==> config.mk <==
export PLATFORM = asap7
export DESIGN_NAME = exc_ctrl_flat
export DESIGN_NICKNAME = d
export VERILOG_FILES = /design/src/rtl/exc_ctrl_pkg.sv /design/src/rtl/exc_ctrl_if.sv /design/src/rtl/exc_ctrl_int_sync.sv /design/src/rtl/exc_ctrl.sv /design/src/flat_wrapper.sv
export SDC_FILE = /design/constraint.sdc
export NUM_CORES = 1
export LEC_CHECK = 0
export BUFFER_PORTS_ARGS = -buffer_cell BUFx3_ASAP7_75t_R
export CORE_MARGIN = 1.5
export CORE_UTILIZATION = 50
export CORNER = TC
export DETAILED_ROUTE_END_ITERATION = 7
export HOLD_SLACK_MARGIN = 12.0
export PLACE_DENSITY = 0.88
export REMOVE_ABC_BUFFERS = 1
export SLEW_MARGIN = 20
export SYNTH_ARGS = -nofsm -noshare
export SYNTH_HDL_FRONTEND = slang
export SYNTH_SLANG_ARGS = --single-unit
export TNS_END_PERCENT = 30
==> constraint.sdc <==
# times in ps, capacitances in fF
create_clock -name clk -period 490 [get_ports clk]
set_input_delay 49 -clock clk [delete_from_list [all_inputs] [get_ports clk]]
set_output_delay 49 -clock clk [all_outputs]
set_load 5 [all_outputs]
==> src/rtl/exc_ctrl_pkg.sv <==
// rtl/exc_ctrl_pkg.sv - ExcCodes, CP0 field positions, vector constants and FSM states
package exc_ctrl_pkg;

    localparam logic [4:0] EXC_INT  = 5'h00;
    localparam logic [4:0] EXC_TLBM = 5'h01;
    localparam logic [4:0] EXC_TLBL = 5'h02;
    localparam logic [4:0] EXC_TLBS = 5'h03;
    localparam logic [4:0] EXC_ADEL = 5'h04;
    localparam logic [4:0] EXC_ADES = 5'h05;
    localparam logic [4:0] EXC_SYS  = 5'h08;
    localparam logic [4:0] EXC_BP   = 5'h09;
    localparam logic [4:0] EXC_RI   = 5'h0A;
    localparam logic [4:0] EXC_CPU  = 5'h0B;
    localparam logic [4:0] EXC_OV   = 5'h0C;
    localparam logic [4:0] EXC_TR   = 5'h0D;
    localparam logic [4:0] EXC_ERET = 5'h1F;

    localparam int SR_IE    = 0;
    localparam int SR_EXL   = 1;
    localparam int SR_ERL   = 2;
    localparam int SR_IM_LO = 8;
    localparam int SR_BEV   = 22;
    localparam int CA_IP_LO = 8;

    localparam logic [31:0] VEC_BASE_BOOT  = 32'hBFC0_0200;
    localparam logic [31:0] VEC_BASE_NORM  = 32'h8000_0000;
    localparam logic [31:0] VEC_OFF_REFILL = 32'h0000_0000;
    localparam logic [31:0] VEC_OFF_GEN    = 32'h0000_0180;

    // Source 19 first (MSB) down to source 0; lower index wins.
    localparam logic [99:0] EXC_CODE_TBL_DEF = {
        EXC_ERET, EXC_RI,   EXC_RI,   EXC_TLBM, EXC_TLBS,
        EXC_TLBL, EXC_TLBS, EXC_TLBL, EXC_ADES, EXC_ADEL,
        EXC_TR,   EXC_OV,   EXC_BP,   EXC_SYS,  EXC_CPU,
        EXC_RI,   EXC_TLBL, EXC_TLBL, EXC_ADEL, EXC_INT
    };

    typedef enum logic [1:0] {
        ST_IDLE,
        ST_FLUSH,
        ST_REDIRECT
    } exc_state_t;

endpackage

==> src/rtl/exc_ctrl_if.sv <==
// rtl/exc_ctrl_if.sv - commit-stage exception inputs and flush/redirect handshake
interface exc_ctrl_if #(
    parameter int EXC_W  = 20,
    parameter int ADDR_W = 32
);
    logic              inst_valid;
    logic [EXC_W-1:0]  excp_i;
    logic [ADDR_W-1:0] pc;
    logic [ADDR_W-1:0] m_vaddr;
    logic              in_delay;
    logic              d_refs;
    logic              flush_ack;
    logic              flush_req;
    logic              redirect_valid;
    logic [ADDR_W-1:0] redirect_pc;

    modport master (
        output inst_valid, excp_i, pc, m_vaddr, in_delay, d_refs, flush_ack,
        input  flush_req, redirect_valid, redirect_pc
    );

    modport slave (
        input  inst_valid, excp_i, pc, m_vaddr, in_delay, d_refs, flush_ack,
        output flush_req, redirect_valid, redirect_pc
    );
endinterface

==> src/rtl/exc_ctrl_int_sync.sv <==
// rtl/exc_ctrl_int_sync.sv - per-line flop chain synchroniser for hardware interrupts
module exc_ctrl_int_sync #(
    parameter int N      = 6,
    parameter int STAGES = 2
) (
    input  logic         clk,
    input  logic         rst,
    input  logic [N-1:0] async_in,
    output logic [N-1:0] sync_out
);
    localparam int S = (STAGES < 1) ? 1 : STAGES;

    logic [S-1:0][N-1:0] stage;

    always_ff @(posedge clk) begin
        if (rst) begin
            stage <= '0;
        end else begin
            stage[0] <= async_in;
            for (int i = 1; i < S; i++) begin
                stage[i] <= stage[i-1];
            end
        end
    end

    assign sync_out = stage[S-1];
endmodule

==> src/rtl/exc_ctrl.sv <==
// rtl/exc_ctrl.sv - commit-stage exception prioritiser with registered CP0 update and flush/redirect sequence
module exc_ctrl
    import exc_ctrl_pkg::*;
#(
    parameter int                  EXC_W           = 20,
    parameter int                  NUM_HW_INT      = 6,
    parameter int                  INT_SYNC_STAGES = 2,
    parameter int                  ADDR_W          = 32,
    parameter logic [EXC_W*5-1:0]  EXC_CODE_TBL    = EXC_CODE_TBL_DEF,
    parameter logic [EXC_W-1:0]    BADDR_PC_MASK   = '0,
    parameter logic [EXC_W-1:0]    BADDR_DATA_MASK = '0,
    parameter logic [EXC_W-1:0]    REFILL_MASK     = '0
) (
    input  logic                  clk,
    input  logic                  rst,
    exc_ctrl_if.slave             pipe,
    input  logic [NUM_HW_INT-1:0] hw_int,
    input  logic [31:0]           cp0_Status,
    input  logic [31:0]           cp0_Cause,
    input  logic [ADDR_W-1:0]     cp0_EPC,
    output logic [NUM_HW_INT-1:0] int_pending,
    output logic                  exc_flag,
    output logic [4:0]            exc_type,
    output logic                  exc_bd,
    output logic [ADDR_W-1:0]     exc_epc,
    output logic [ADDR_W-1:0]     exc_baddr,
    output logic                  exc_save
);
    localparam int WIN_W = (EXC_W > 1) ? $clog2(EXC_W) : 1;

    exc_state_t        state, state_nx;
    logic              intr, hit, detect, is_eret;
    logic [EXC_W-1:0]  eff;
    logic [WIN_W-1:0]  win;
    logic [4:0]        code;
    logic [31:0]       vec_base, vec_off;
    logic [ADDR_W-1:0] vec;
    logic              unused_bits;

    exc_ctrl_int_sync #(.N(NUM_HW_INT), .STAGES(INT_SYNC_STAGES)) u_int_sync (
        .clk      (clk),
        .rst      (rst),
        .async_in (hw_int),
        .sync_out (int_pending)
    );

    assign intr = (|(cp0_Cause[CA_IP_LO +: 8] & cp0_Status[SR_IM_LO +: 8]))
                  && cp0_Status[SR_IE] && !cp0_Status[SR_EXL] && !cp0_Status[SR_ERL];
    assign eff  = {pipe.excp_i[EXC_W-1:1], intr};

    // Scan from the top so the lowest set index is the last one written.
    always_comb begin
        hit = 1'b0;
        win = '0;
        for (int i = EXC_W - 1; i >= 0; i--) begin
            if (eff[i]) begin
                hit = 1'b1;
                win = WIN_W'(i);
            end
        end
    end

    assign is_eret  = (int'(win) == EXC_W - 1);
    assign code     = EXC_CODE_TBL[int'(win)*5 +: 5];
    assign vec_base = cp0_Status[SR_BEV] ? VEC_BASE_BOOT : VEC_BASE_NORM;
    assign vec_off  = (REFILL_MASK[win] && !cp0_Status[SR_EXL]) ? VEC_OFF_REFILL : VEC_OFF_GEN;
    assign vec      = ADDR_W'(vec_base + vec_off);

    always_ff @(posedge clk) begin
        if (rst) state <= ST_IDLE;
        else     state <= state_nx;
    end

    always_comb begin
        state_nx = state;
        detect   = 1'b0;
        unique case (state)
            ST_IDLE: begin
                if (pipe.inst_valid && hit) begin
                    detect   = 1'b1;
                    state_nx = ST_FLUSH;
                end
            end
            ST_FLUSH:    if (pipe.flush_ack) state_nx = ST_REDIRECT;
            ST_REDIRECT: state_nx = ST_IDLE;
            default:     state_nx = ST_IDLE;
        endcase
    end

    always_ff @(posedge clk) begin
        if (rst) begin
            exc_flag            <= 1'b0;
            exc_type            <= '0;
            exc_bd              <= 1'b0;
            exc_epc             <= '0;
            exc_baddr           <= '0;
            exc_save            <= 1'b0;
            pipe.flush_req      <= 1'b0;
            pipe.redirect_valid <= 1'b0;
            pipe.redirect_pc    <= '0;
        end else begin
            exc_flag            <= 1'b0;
            pipe.redirect_valid <= 1'b0;
            if (detect) begin
                exc_type         <= code;
                pipe.flush_req   <= 1'b1;
                pipe.redirect_pc <= is_eret ? cp0_EPC : vec;
                // ERET only reports its code; CP0 state is left untouched.
                if (!is_eret) begin
                    exc_flag <= 1'b1;
                    exc_bd   <= pipe.in_delay;
                    exc_epc  <= pipe.in_delay ? pipe.pc - ADDR_W'(4) : pipe.pc;
                    if (BADDR_PC_MASK[win]) begin
                        exc_baddr <= pipe.pc;
                        exc_save  <= 1'b0;
                    end else begin
                        exc_baddr <= BADDR_DATA_MASK[win] ? pipe.m_vaddr : '0;
                        exc_save  <= pipe.d_refs;
                    end
                end
            end
            if (state == ST_FLUSH && pipe.flush_ack) begin
                pipe.flush_req      <= 1'b0;
                pipe.redirect_valid <= 1'b1;
            end
        end
    end

    assign unused_bits = ^{cp0_Status[31:23], cp0_Status[21:16], cp0_Status[7:3],
                           cp0_Cause[31:16], cp0_Cause[7:0], pipe.excp_i[0]};
endmodule
==> src/flat_wrapper.sv <==
// flat-port wrapper written by rule: the top's interface ports become plain ports
module exc_ctrl_flat import exc_ctrl_pkg::*;
#(
    parameter int                  EXC_W           = 20,
    parameter int                  NUM_HW_INT      = 6,
    parameter int                  INT_SYNC_STAGES = 2,
    parameter int                  ADDR_W          = 32,
    parameter logic [EXC_W*5-1:0]  EXC_CODE_TBL    = EXC_CODE_TBL_DEF,
    parameter logic [EXC_W-1:0]    BADDR_PC_MASK   = '0,
    parameter logic [EXC_W-1:0]    BADDR_DATA_MASK = '0,
    parameter logic [EXC_W-1:0]    REFILL_MASK     = '0
)
  (clk, rst, hw_int, cp0_Status, cp0_Cause, cp0_EPC, int_pending, exc_flag, exc_type, exc_bd, exc_epc, exc_baddr, exc_save, pipe_inst_valid, pipe_excp_i, pipe_pc, pipe_m_vaddr, pipe_in_delay, pipe_d_refs, pipe_flush_ack, pipe_flush_req, pipe_redirect_valid, pipe_redirect_pc);
  exc_ctrl_if #(.EXC_W(EXC_W), .ADDR_W(ADDR_W)) pipe_i ();
  input  logic clk;
  input  logic rst;
  input  logic [NUM_HW_INT-1:0] hw_int;
  input  logic [31:0] cp0_Status;
  input  logic [31:0] cp0_Cause;
  input  logic [ADDR_W-1:0] cp0_EPC;
  output logic [NUM_HW_INT-1:0] int_pending;
  output logic exc_flag;
  output logic [4:0] exc_type;
  output logic exc_bd;
  output logic [ADDR_W-1:0] exc_epc;
  output logic [ADDR_W-1:0] exc_baddr;
  output logic exc_save;
  input wire logic [$bits(pipe_i.inst_valid)-1:0] pipe_inst_valid;
  input wire logic [$bits(pipe_i.excp_i)-1:0] pipe_excp_i;
  input wire logic [$bits(pipe_i.pc)-1:0] pipe_pc;
  input wire logic [$bits(pipe_i.m_vaddr)-1:0] pipe_m_vaddr;
  input wire logic [$bits(pipe_i.in_delay)-1:0] pipe_in_delay;
  input wire logic [$bits(pipe_i.d_refs)-1:0] pipe_d_refs;
  input wire logic [$bits(pipe_i.flush_ack)-1:0] pipe_flush_ack;
  output wire logic [$bits(pipe_i.flush_req)-1:0] pipe_flush_req;
  output wire logic [$bits(pipe_i.redirect_valid)-1:0] pipe_redirect_valid;
  output wire logic [$bits(pipe_i.redirect_pc)-1:0] pipe_redirect_pc;
  assign pipe_i.inst_valid = pipe_inst_valid;
  assign pipe_i.excp_i = pipe_excp_i;
  assign pipe_i.pc = pipe_pc;
  assign pipe_i.m_vaddr = pipe_m_vaddr;
  assign pipe_i.in_delay = pipe_in_delay;
  assign pipe_i.d_refs = pipe_d_refs;
  assign pipe_i.flush_ack = pipe_flush_ack;
  assign pipe_flush_req = pipe_i.flush_req;
  assign pipe_redirect_valid = pipe_i.redirect_valid;
  assign pipe_redirect_pc = pipe_i.redirect_pc;
  exc_ctrl #(.EXC_W(EXC_W), .NUM_HW_INT(NUM_HW_INT), .INT_SYNC_STAGES(INT_SYNC_STAGES), .ADDR_W(ADDR_W), .EXC_CODE_TBL(EXC_CODE_TBL), .BADDR_PC_MASK(BADDR_PC_MASK), .BADDR_DATA_MASK(BADDR_DATA_MASK), .REFILL_MASK(REFILL_MASK)) u_core (.clk(clk), .rst(rst), .pipe(pipe_i), .hw_int(hw_int), .cp0_Status(cp0_Status), .cp0_Cause(cp0_Cause), .cp0_EPC(cp0_EPC), .int_pending(int_pending), .exc_flag(exc_flag), .exc_type(exc_type), .exc_bd(exc_bd), .exc_epc(exc_epc), .exc_baddr(exc_baddr), .exc_save(exc_save));
endmodule
==> results of run 1 <==
power by group:
part	switching [uW]	total (uW)	internal, uW
sequential	4.67	231	226
clock	78.0	151	73.5
combinational	73.3	138	65.1
kinds of logic (layout without fill, tap and decap cells):
| logic type | Yosys count | after routing | share of synthesized area |
|---|---|---|---|
| buffers and inverters | 170 | 361 | 0.1386 |
| AOI/OAI and AO/OA | 140 | 140 | 0.2480 |
| and+or+nand+nor | 139 | 139 | 0.1887 |
| DFF | 88 | 88 | 0.3770 |
| xor gates and xnor gates | 20 | 20 | 0.04712 |
| other | 1 | 32 | 0.0006425 |
final cells by class:
cell class,instances,share of cell area
clock inverter,3,0.003738
timing repair buffer,243,0.2303
tie,32,0.01560
inverter,102,0.04989
clock buffer,13,0.01999
tap,84,0.02730
multi-input combinational,299,0.3671
sequential,88,0.2860
cells in the mapped netlist (3+ instances only):
cell type / n
BUFx2: 67
OR4x1: 20
NOR2x1: 19
OA211x2: 27
AO32x1: 21
XOR2x2: 10
AO22x1: 13
INVx1: 102
OR3x1: 39
OA21x2: 36
AOI21x1: 6
AND3x1: 16
NAND2x1: 8
XNOR2x2: 10
OAI21x1: 5
AND4x1: 5
OR2x2: 9
AO21x1: 12
OR5x1: 3
AOI211x1: 15
DFFHQNx1: 88
AND2x2: 16
NOR3x1: 3
flip-flops by register name, indices dropped and copies added (netlist names):
signal                      cells
u_core.pipe.flush_req           1
u_core.exc_bd                   1
u_core.exc_flag                 1
u_core.exc_type                 5
u_core.pipe.redirect_pc        32
u_core.exc_epc                 32
u_core.state                    2
u_core.exc_save                 1
u_core.pipe.redirect_valid      1
u_core.u_int_sync.sync_out      6
u_core.u_int_sync.stage         6
cell usage in the layout (no fill, tap or decap), types with 12 or more instances in the layout:
cell type,count
TIELOx1,32
AO32x1,21
DFFHQNx1,88
BUFx3,197
BUFx2,45
OA21x2,36
OA211x2,27
AND2x2,16
NOR2x1,19
INVx1,101
OR4x1,20
AOI211x1,15
AO21x1,12
AND3x1,16
AO22x1,13
OR3x1,39
per-layer routing:
layer | wire, um | GRT usage | vias up | part of all wire
M2 | 594 | 0.1896 | 2947 | 0.34
M3 | 767 | 0.1828 | 407 | 0.44
M7 | 0 | 0 | - | 0
M1 | - | - | 2270 | -
M4 | 237 | 0.05040 | 121 | 0.14
M5 | 127 | 0.04305 | 0 | 0.074
M6 | 0 | 0 | 0 | 0
per-stage QoR:
stage	std cells	worst slack (ps)	utilization	instance area (um^2)	power [uW]
6_report	864	151.2	0.6814	89.71	520.6
5_1_grt	864	147.6	0.6814	89.71	535.8
4_1_cts	849	159.8	0.6731	88.62	520.7
3_5_place_dp	803	85.15	0.6403	84.30	371.6
3_3_place_gp	803	89.10	0.6403	84.30	369.9
2_1_floorplan	521	74.49	-	64.46	319.5
worst min-delay path, cell delays in order:
cell	delay [ps]
BUFx2	15
BUFx3	16
AO32x1	18
timing repair:
| item | 4_1_cts | 5_1_grt |
|---|---|---|
| hold endpoints to repair | 30 | 15 |
| gates resized for setup | 0 | 0 |
| hold buffers | 30 | 15 |
path summary, 6_finish.rpt:
kind | from | endpoint | cells past startpoint
setup reg to reg | u_core.state[0] | u_core.exc_epc[17] | 5
hold / removal | cp0_EPC[1] | u_core.pipe.redirect_pc[1] | 3
setup / recovery | pipe_excp_i[13] | u_core.exc_epc[17] | 9
hold reg to reg | u_core.u_int_sync.stage[0] | u_core.u_int_sync.sync_out[0] | 1
==> metrics.md, run 1 <==
| Metric | Value |
|---|---|
| TritonCTS clock tree | built |
| Area occupied by multi-input gates | 32.94 um^2 |
| Final Hold Fails | 0 |
| Via Count | 5745 |
| Kind of cell adding the most delay to the critical path | simple AND/OR/NAND/NOR gates |
| ANT cells | 0 |
| Actual slew at the worst max-slew pin | 151.8 ps |
| DIE WIDTH | 14.67 um |
| Setup Skew | 3.382 ps |
| Seq/Total Area, Yosys | 0.3770 |
| Post-route ant nets | 0 |
| Synth Instances | 558 |
| Max incr delay on CP | 60 ps |
| Worst-path clk slew | 27 ps |
| Crit path DAT | 398 ps |
| Share of layout cells above drive strength 1 | 0.4769 |
| Lkg Pwr | 0.08097 uW |
| WL final | 1726 um |
| Hold Crit Class | in2reg |
| Period utilization | 0.6914 |
| Pin count of the biggest net entering global routing | 65 |
| Core Rows | 42 |
| Wire per inst | 1.998 um |
| Worst path cell trace | BUFx3, OR4x1, NOR2x1, AND3x1, BUFx3, NAND2x1, AO211x2, AND2x2, OA211x2 |
| Hpwl dp | 1324 um |
| CTS root buffer | BUFx4 |
| Register bit total from synthesis | 88 |
| TritonRoute pass-1 iters | 4 |
| Initial Util | 0.5171 |
| Synth Cell Area | 68.07 um^2 |
| Outcome | completed |
| Vias per cell | 6.649 |
| Most used cell along the critical path | BUFx3 |
| Initial DRC count | 184 |
| Max FO, Critical Path | 28 |
| Most used flip-flop cell after synthesis | DFFHQNx1 |
| Top post-synthesis cells by area | DFFHQNx1 (38%), BUFx2 (7.2%), INVx1 (6.6%) |
| Yosys top cell by area | DFFHQNx1 |
| Synth warnings | 1 |
| Slew Viols, Final | 0 |
| Pwr dens | 5803 nW/um^2 |
| Crit start category | primary input |
| Port Buffers | 194 |
| Critical Path RT | 549 ps |
| Final setup vio count | 0 |
| Clock net sink count | 88 |
| Class of the most critical setup path | in2reg |
| H-tree lvl count | 3 |
| Die footprint | 215.2 um^2 |
| First-pass GRT wire length | 2640 um |
| CTS Buf Count | 9 |
| Period minus WS final | 338.8 ps |
| Core area | 131.7 um^2 |
| Post-CTS Setup Bufs | 0 |
| All-Layer GR Usage | 0.09475 |
| Register Area | 25.66 um^2 |
| Register-to-register setup slack | 209 ps |
| Asr flop ratio synth | 0 |
| DRC | 0 |
| Max_cap viols | 0 |
| Vias in the first global route | 5502 |
| Worst VDD drop | 0.002455 V |
| Yosys cell types | 31 |
| Hold_ws | 16.73 ps |
| Worst Path Buf+Inv | 2 |
| Post-route setup TNS | 0 ps |
| Post-Syn Area per Cell | 0.1220 um^2 |
| Critical Path End Type | register |
| Final GP Congestion | 0.5519 |
| Relative slew slack | 0.5256 |
| Nets@finish | 967 |
| Fmax | 2.952 GHz |
| Io pins | 304 |
| RSZ-0062 raised after global routing | no |
| Area Growth Syn to Fin | 31.78% |
| Die Y | 14.67 um |
| Slowest-stage cell, CP | OR4x1 |
| GRT overflow | 0 |
| FILL cells | 650 |
| Clk Latency, worst-skew pair | 65 ps |
| Synth top area share | 0.3770 |
| Max Buffers Root-to-Sink | 2 |
Power figures use the tool's default switching activity.
==> inputs of run 2 (changes only) <==
Settings changed: ABC_AREA set to 1, CORE_UTILIZATION 50 to 43, PLACE_DENSITY 0.88 to 0.79.
Clock period 490 ps to 310 ps, I/O delays scaled along.
==> run 2 against run 1 <==
Compared with the run above: global-route usage shrank 0.85 points; flip-flop and latch count unchanged; design area up 20%; sequential power grew 58%; largest cell class unchanged; core utilization fell by 5.2 points; routed wire length is 6.3% higher; die area increased by 23%; critical path depth rose by 7.
==> metrics.md, run 2 <==
| Metric | Value |
|---|---|
| Hold depth | 4 (+1) |
| Max FO, Critical Path | 22 (-21%) |
| Nets@finish | 1204 (+25%) |
| Register bit total from synthesis | 88 (unchanged) |
| H-tree lvl count | 3 (unchanged) |
| Post-route ant nets | 0 (unchanged) |
| Top-count cell post-synth | INVx1 |
| Synth warnings | 1 (unchanged) |
| Routed wl M4 | 156 um (-34%) |
| Largest regs | u_core.exc_epc x32, u_core.pipe.redirect_pc x32 |
| Actual slew at the worst max-slew pin | 108.9 ps (-42.87 ps) |
| Min-delay src | pipe_pc[12] |
| Worst Hold End | u_core.exc_epc[12] |
| XOR/XNOR Fraction of Synth Area | 0.05530 (+0.008178) |
| Final setup vio count | 0 (unchanged) |
| Final worst setup slack | 28.96 ps (-122.2 ps) |
| Part of the power in combinational logic | 0.298 (+0.032) |
| Yosys top cell by area | DFFHQNx1 |
| Via Count | 6256 (+8.9%) |
| Io pins | 304 (unchanged) |
| Die Y | 16.24 um (+11%) |
| Most used flip-flop cell after synthesis | DFFHQNx1 |
| Crit start category | primary input |
| Pwr dens | 7841 nW/um^2 (+35%) |
| Post-CTS Setup Bufs | 0 (unchanged) |
| Hold Crit Class | in2reg |
| ANT cells | 0 (unchanged) |
| Lkg Pwr | 0.1007 uW (+24%) |
| Fmax | 3.558 GHz |
| Share of layout cells above drive strength 1 | 0.4384 (-0.03850) |
| Die footprint | 263.8 um^2 (+23%) |
| Final GP Congestion | 0.5567 (+0.87%) |
| CTS Buf Count | 9 (unchanged) |
| Outcome | completed |
| Post-synthesis compound-gate area fraction | 0.2249 (-0.02315) |
| Clock net sink count | 88 (unchanged) |
| Hpwl dp | 1449 um (+9.5%) |
| Final Hold Fails | 0 (unchanged) |
| Core area | 171.5 um^2 (+30%) |
| Seq/Total Area, Yosys | 0.3403 (-0.03666) |
| Worst-path clk slew | 24 ps (-3 ps) |
| Worst VDD drop | 0.003052 V (+24%) |
| Flop pwr share | 0.433 (-0.010) |
| Initial Util | 0.4398 (-0.07726) |
| GRT overflow | 0 (unchanged) |
| Main combinational cell family by area after synthesis | simple AND/OR/NAND/NOR gates |
| Hold_ws | 15.25 ps (-1.486 ps) |
| Int Pwr | 588.9 uW (+62%) |
| Post-Syn Area per Cell | 0.1137 um^2 (-6.8%) |
| Relative slew slack | 0.6596 (+0.1340) |
| Initial DRC count | 127 (-31%) |
| Sw power | 256.6 uW (+65%) |
| First-pass GRT wire length | 2989 um (+13%) |
| Vias in the first global route | 6412 (+17%) |
| Switching Share | 0.3034 (+0.003864) |
| RSZ-0062 raised after global routing | no |
| Wire per inst | 1.651 um (-17%) |
| Reg2Reg Depth | 8 (+3) |
| Max_cap viols | 0 (unchanged) |
| TritonCTS clock tree | built |
| DRC | 0 (unchanged) |
| Critical R2R Launch | u_core.state[0] |
| Yosys cell types | 32 (+3.2%) |
| Synth top area share | 0.3403 (-0.03666) |
| Area Growth Syn to Fin | 43.02% |
| Crit path DAT | 333 ps (-64 ps) |
| DIE WIDTH | 16.24 um (+11%) |
| Core Rows | 48 (+14%) |
| CTS root buffer | BUFx4 |
| Slew Viols, Final | 0 (unchanged) |
| Post-CTS Resized | 0 (unchanged) |
| Post-Layout Cell Count | 1111 (+29%) |
| Setup Skew | 3.646 ps (+0.2643 ps) |
| FILL cells | 891 (+37%) |
| TritonRoute pass-1 iters | 4 (unchanged) |
| Pin count of the biggest net entering global routing | 49 (-25%) |
| Simple-Gate Fraction of Synth Area | 0.2303 (+0.04159) |
| R2r endpoint | u_core.pipe.redirect_pc[28] |
| Register Area | 25.66 um^2 (unchanged) |
| M3 wire len | 842 um (+9.8%) |
| Post-place setup slack | -21.43 ps (-106.6 ps) |
| Commonest non-fill, non-tap cell in the layout | BUFx3 |
| Asr flop ratio synth | 0 (unchanged) |
| Critical Path End Type | register |
| Clk Latency, worst-skew pair | 64 ps (about the same) |
| Most frequent cells in the layout | BUFx3 (244), INVx1 (137), BUFx2 (120), DFFHQNx1 (88), NAND2x1 (80) |
| Placed cells | 978 (+22%) |
| Share of total power in the clock network | 0.269 (-0.022) |
| Area occupied by multi-input gates | 38.49 um^2 (+17%) |
| Top post-synthesis cells by area | DFFHQNx1 (34%), AOI21x1 (10%), NAND2x1 (9.3%) |
| Adder-cell area share of the yosys netlist | 0 (unchanged) |
| Class of the most critical setup path | in2reg |
| Register-to-register setup slack | 41 ps (-168 ps) |
| Vias per cell | 5.631 (-15%) |
| Top post-synthesis cells by count | INVx1 (137), DFFHQNx1 (88), NAND2x1 (80) |
| Critical Path RT | 362 ps (-186 ps) |
| Period utilization | 0.9066 |
| WL final | 1834 um (+6.3%) |
| Port Buffers | 194 (unchanged) |
| Synth Instances | 663 (+19%) |
| Synth Cell Area | 75.41 um^2 (+11%) |
| Period minus WS final | 281.0 ps |
| M2 Wirelength | 672 um (+13%) |
| All-Layer GR Usage | 0.08629 (-0.008461) |
| Max Buffers Root-to-Sink | 2 (unchanged) |
==> run 2: cell types whose count changed after synthesis, sizes merged, moves of 10 or more <==
cell    before  now
AOI211      15    0
AOI21        6   67
OA211       27    1
XOR2        10   21
INV        102  143
AO21        12   33
NOR2        19   49
AO22        13    3
OAI21        5   41
OR4         20    4
OA21        36    8
NAND2        8   81
AO32        21    0
OR3         40    4
==> run 2: metrics by stage <==
step | setup TNS, ps | utilization | instance area [um^2] | power [uW]
floorplan | -11176 | - | 71.89 | 505.3
global placement | -800.2 | 0.5673 | 97.26 | 604.9
detailed placement | -922.0 | 0.5673 | 97.26 | 606.3
CTS | 0 | 0.6277 | 107.6 | 849.7
global route | 0 | 0.6290 | 107.8 | 871.3
finish | 0 | 0.6290 | 107.8 | 845.6
==> run 2: repair_timing <==
item,in CTS,in global routing
hold endpoints to repair,64,3
endpoints found under the setup margin,0,0
hold buffers,116,3
==> run 2: critical path: stages <==
cell and delay, ps:
BUFx3 15, INVx1 11, BUFx3 21, NAND2x1 11, AO21x1 23, AO21x1 23, AOI21x1 15, NOR2x1 15
AND2x4 23, INVx2 10, NOR3x2 17, AOI21x1 21, BUFx6f 36, AOI21x1 17, AOI21x1 13, BUFx2 23
==> run 2: power groups by stage <==
stage	clock network (uW)	logic (uW)	registers, uW
2_1_floorplan	0	126	379
3_3_place_gp	0	225	380
3_5_place_dp	0	226	380
4_1_cts	231	252	366
5_1_grt	240	264	367
6_report	228	252	366
==> run 2: per-layer routing <==
| metal | up-vias | global-route usage | part of all wire |
|---|---|---|---|
| M1 | 2659 | - | - |
| M2 | 3102 | 0.1794 | 0.37 |
| M3 | 347 | 0.1715 | 0.46 |
| M4 | 148 | 0.02589 | 0.085 |
| M5 | 0 | 0.04372 | 0.089 |
| M6 | 0 | 0 | 0 |
| M7 | - | 0 | 0 |
==> run 2: kinds of logic (layout without fill, tap and decap cells) <==
| logic type | Yosys count | count (layout) |
|---|---|---|
| buffers and inverters | 207 | 528 |
| AND/OR/NAND/NOR | 187 | 187 |
| AO/OA/AOI/OAI | 154 | 154 |
| flip-flops | 88 | 88 |
| XOR/XNOR | 26 | 26 |
| other | 1 | 32 |
==> run 2: how the worst max path moves through the flow <==
stage,slack [ps],endpoint,from
after floorplan,-209,u_core.exc_type[4],pipe_excp_i[11]
after global placement,-18,u_core.exc_epc[7],pipe_excp_i[10]
after detailed placement,-21,u_core.exc_epc[8],pipe_excp_i[11]
after CTS,34,u_core.pipe.redirect_pc[23],pipe_excp_i[11]
after global routing,22,u_core.pipe.redirect_pc[24],pipe_excp_i[10]
final,29,u_core.pipe.redirect_pc[28],pipe_excp_i[11]
==> run 2: final cells by class <==
type | instances | area share
clock buffers | 13 | 0.01703
clock inverters | 1 | 0.0006760
inverters | 143 | 0.05881
multi-input cells | 367 | 0.3569
flip-flops and latches | 88 | 0.2379
well taps | 96 | 0.02596
tie cells | 32 | 0.01298
repair buffers | 371 | 0.2897
==> inputs of run 3 (changes only) <==
Settings changed: CORE_ASPECT_RATIO set to 1.5.
==> run 3 against run 2 <==
Compared with the run above: register-to-register slack worse by 7 ps; worst setup slack lost 6.1 ps; routed wire length grew 1.4%; design area grew 1.0%; critical path depth stayed put; sequential share of layout area shrank 0.25 points.
==> metrics.md, run 3 (synthesized netlist as in run 2, its figures left out) <==
| Metric | Value |
|---|---|
| DIE WIDTH | 13.81 um (-15%) |
| All-Layer GR Usage | 0.08447 (-0.001810) |
| Switching Share | 0.3267 (+0.02330) |
| Most frequent cells in the layout | BUFx3 (246), INVx1 (137), BUFx2 (126), DFFHQNx1 (88), NAND2x1 (80) |
| Area Growth Syn to Fin | 44.51% |
| Max FO, Critical Path | 22 (unchanged) |
| Worst-path clk slew | 28 ps (+4 ps) |
| Hold Crit Class | in2reg |
| Crit start category | primary input |
| Initial Util | 0.4383 (-0.001490) |
| Slowest-stage cell, CP | BUFx10 |
| CTS root buffer | BUFx4 |
| Int Pwr | 552.3 uW (-6.2%) |
| Vias in the first global route | 6258 (-2.4%) |
| Crit path DAT | 339 ps (+6 ps) |
| Via Count | 6352 (+1.5%) |
| CTS Buf Count | 9 (unchanged) |
| Lkg Pwr | 0.1007 uW (about the same) |
| ANT cells | 0 (unchanged) |
| Flop pwr share | 0.446 (+0.013) |
| Die Y | 19.22 um (+18%) |
| Largest regs | u_core.exc_epc x32, u_core.pipe.redirect_pc x32 |
| First-pass GRT wire length | 2953 um (-1.2%) |
| Port Buffers | 194 (unchanged) |
| Final setup vio count | 0 (unchanged) |
| Nets@finish | 1211 (+0.58%) |
| Period utilization | 0.9264 (+0.01979) |
| Final Hold Fails | 0 (unchanged) |
| Hold-fix buffers at CTS | 119 (+2.6%) |
| Most used cell along the critical path | AOI21x1 |
| Hpwl dp | 1443 um (-0.47%) |
| Post-route core utilization | 0.6334 (+0.004393) |
| Setup Skew | 3.734 ps (+0.08788 ps) |
| Post-CTS Resized | 0 (unchanged) |
| Worst path cell trace | BUFx3, INVx1, BUFx3, NAND2x1, AO21x1, AO21x1, AOI21x1, NOR2x1, AND2x4, INVx2, NOR3x2, AOI21x1, BUFx10, AOI21x1, AOI21x1, BUFx2 |
| Clock net sink count | 88 (unchanged) |
| GRT overflow | 0 (unchanged) |
| Slew Viols, Final | 0 (unchanged) |
| Share of layout cells above drive strength 1 | 0.4434 (+0.004936) |
| Initial DRC count | 73 (-43%) |
| Core area | 172.0 um^2 (+0.34%) |
| Relative slew slack | 0.3557 (-0.3039) |
| DRC | 0 (unchanged) |
| WL final | 1860 um (+1.4%) |
| Worst VDD drop | 0.004829 V (+58%) |
| Fmax | 3.482 GHz (-2.1%) |
| Clk Latency, worst-skew pair | 64 ps (about the same) |
| TritonCTS clock tree | built |
| H-tree lvl count | 3 (unchanged) |
| TritonRoute pass-1 iters | 2 (-2) |
| Critical Path End Type | register |
| Wire per inst | 1.629 um (-1.3%) |
| Post-CTS Setup Bufs | 0 (unchanged) |
| Outcome | completed |
| Post-route setup TNS | 0 ps (unchanged) |
| Share of total power in the clock network | 0.245 (-0.024) |
| Critical Path RT | 362 ps (about the same) |
| Part of the power in combinational logic | 0.309 (+0.011) |
| Pin count of the biggest net entering global routing | 49 (unchanged) |
| Io pins | 304 (unchanged) |
| Max_cap viols | 0 (unchanged) |
| FILL cells | 893 (+0.22%) |
| Pwr dens | 7529 nW/um^2 (-4.0%) |
| RSZ-0062 raised after global routing | no |
| Commonest non-fill, non-tap cell in the layout | BUFx3 |
| Max incr delay on CP | 33 ps (-2 ps) |
| Vias per cell | 5.562 (-1.2%) |
| Actual slew at the worst max-slew pin | 206.2 ps (+97.24 ps) |
| Max Buffers Root-to-Sink | 2 (unchanged) |
| Core Rows | 59 (+23%) |
| Die footprint | 265.4 um^2 (+0.62%) |
| Class of the most critical setup path | in2reg |
| Sw power | 268.1 uW (+4.5%) |
| Post-route ant nets | 0 (unchanged) |
| Final GP Congestion | 0.5285 (-5.1%) |
| Period minus WS final | 287.2 ps (+6.136 ps) |
==> run 3: changes by cell type in the layout (fill, tap and decap cells not counted), moves of 2 or more <==
cell | previous run | this run
BUFx2 | 120 | 126
BUFx6f | 7 | 5
BUFx3 | 244 | 246
INVx5 | 0 | 2
==> run 3: area by class of cell <==
type / count / area (um^2) / area share
clock buffers: 11 / 1.196 / 0.01097
clock inverters: 5 / 0.6707 / 0.006155
inverters: 143 / 6.342 / 0.05820
multi-input cells: 367 / 38.49 / 0.3532
flip-flops and latches: 88 / 25.66 / 0.2355
well taps: 118 / 3.441 / 0.03158
tie cells: 32 / 1.400 / 0.01284
repair buffers: 378 / 31.77 / 0.2915
==> run 3: path summary, 6_finish.rpt <==
check	cells past startpoint	startpoint	endpoint	slack, ps
setup reg to reg	8	u_core.state[0]	u_core.pipe.redirect_pc[23]	34
setup / recovery	16	pipe_excp_i[11]	u_core.pipe.redirect_pc[23]	23
hold reg to reg	1	u_core.u_int_sync.stage[3]	u_core.u_int_sync.sync_out[3]	47
hold / removal	4	pipe_pc[6]	u_core.exc_epc[6]	15
==> run 3: worst max-delay path, delay by kind of cell <==
family | cells | cell delay, ps
buffers and inverters | 6 | 119
AOI/OAI and AO/OA | 6 | 111
and+or+nand+nor | 4 | 65
==> run 3: stage by stage <==
step                      area, um^2  worst slack (ps)  hold WS, ps  power [uW]  cells
after global routing           109.0             14.56        12.52       844.5   1142
after detailed placement       97.99            -21.51        49.26       606.4   1001
after CTS                      108.5             31.29        12.29       822.0   1136
after floorplan                71.89            -208.7        25.71       505.3    630
final                          109.0             22.82        14.73       820.5   1142
after global placement         97.99            -17.54        48.83       605.0   1001
==> run 3: power by group through the flow <==
stage	clock (uW)	sequential [uW]	combinational [uW]
2_1_floorplan	0	379	126
3_3_place_gp	0	380	225
3_5_place_dp	0	380	226
4_1_cts	203	366	253
5_1_grt	213	367	265
6_report	201	366	253
==> run 3: metal layers <==
layer,part of all wire,vias up,track usage,routed length [um]
M3,0.51,390,0.1851,942
M4,0.10,118,0.03305,194
M2,0.32,3169,0.1588,603
M7,0,-,0,0
M5,0.065,0,0.03247,120
M1,-,2675,-,-
M6,0,0,0,0
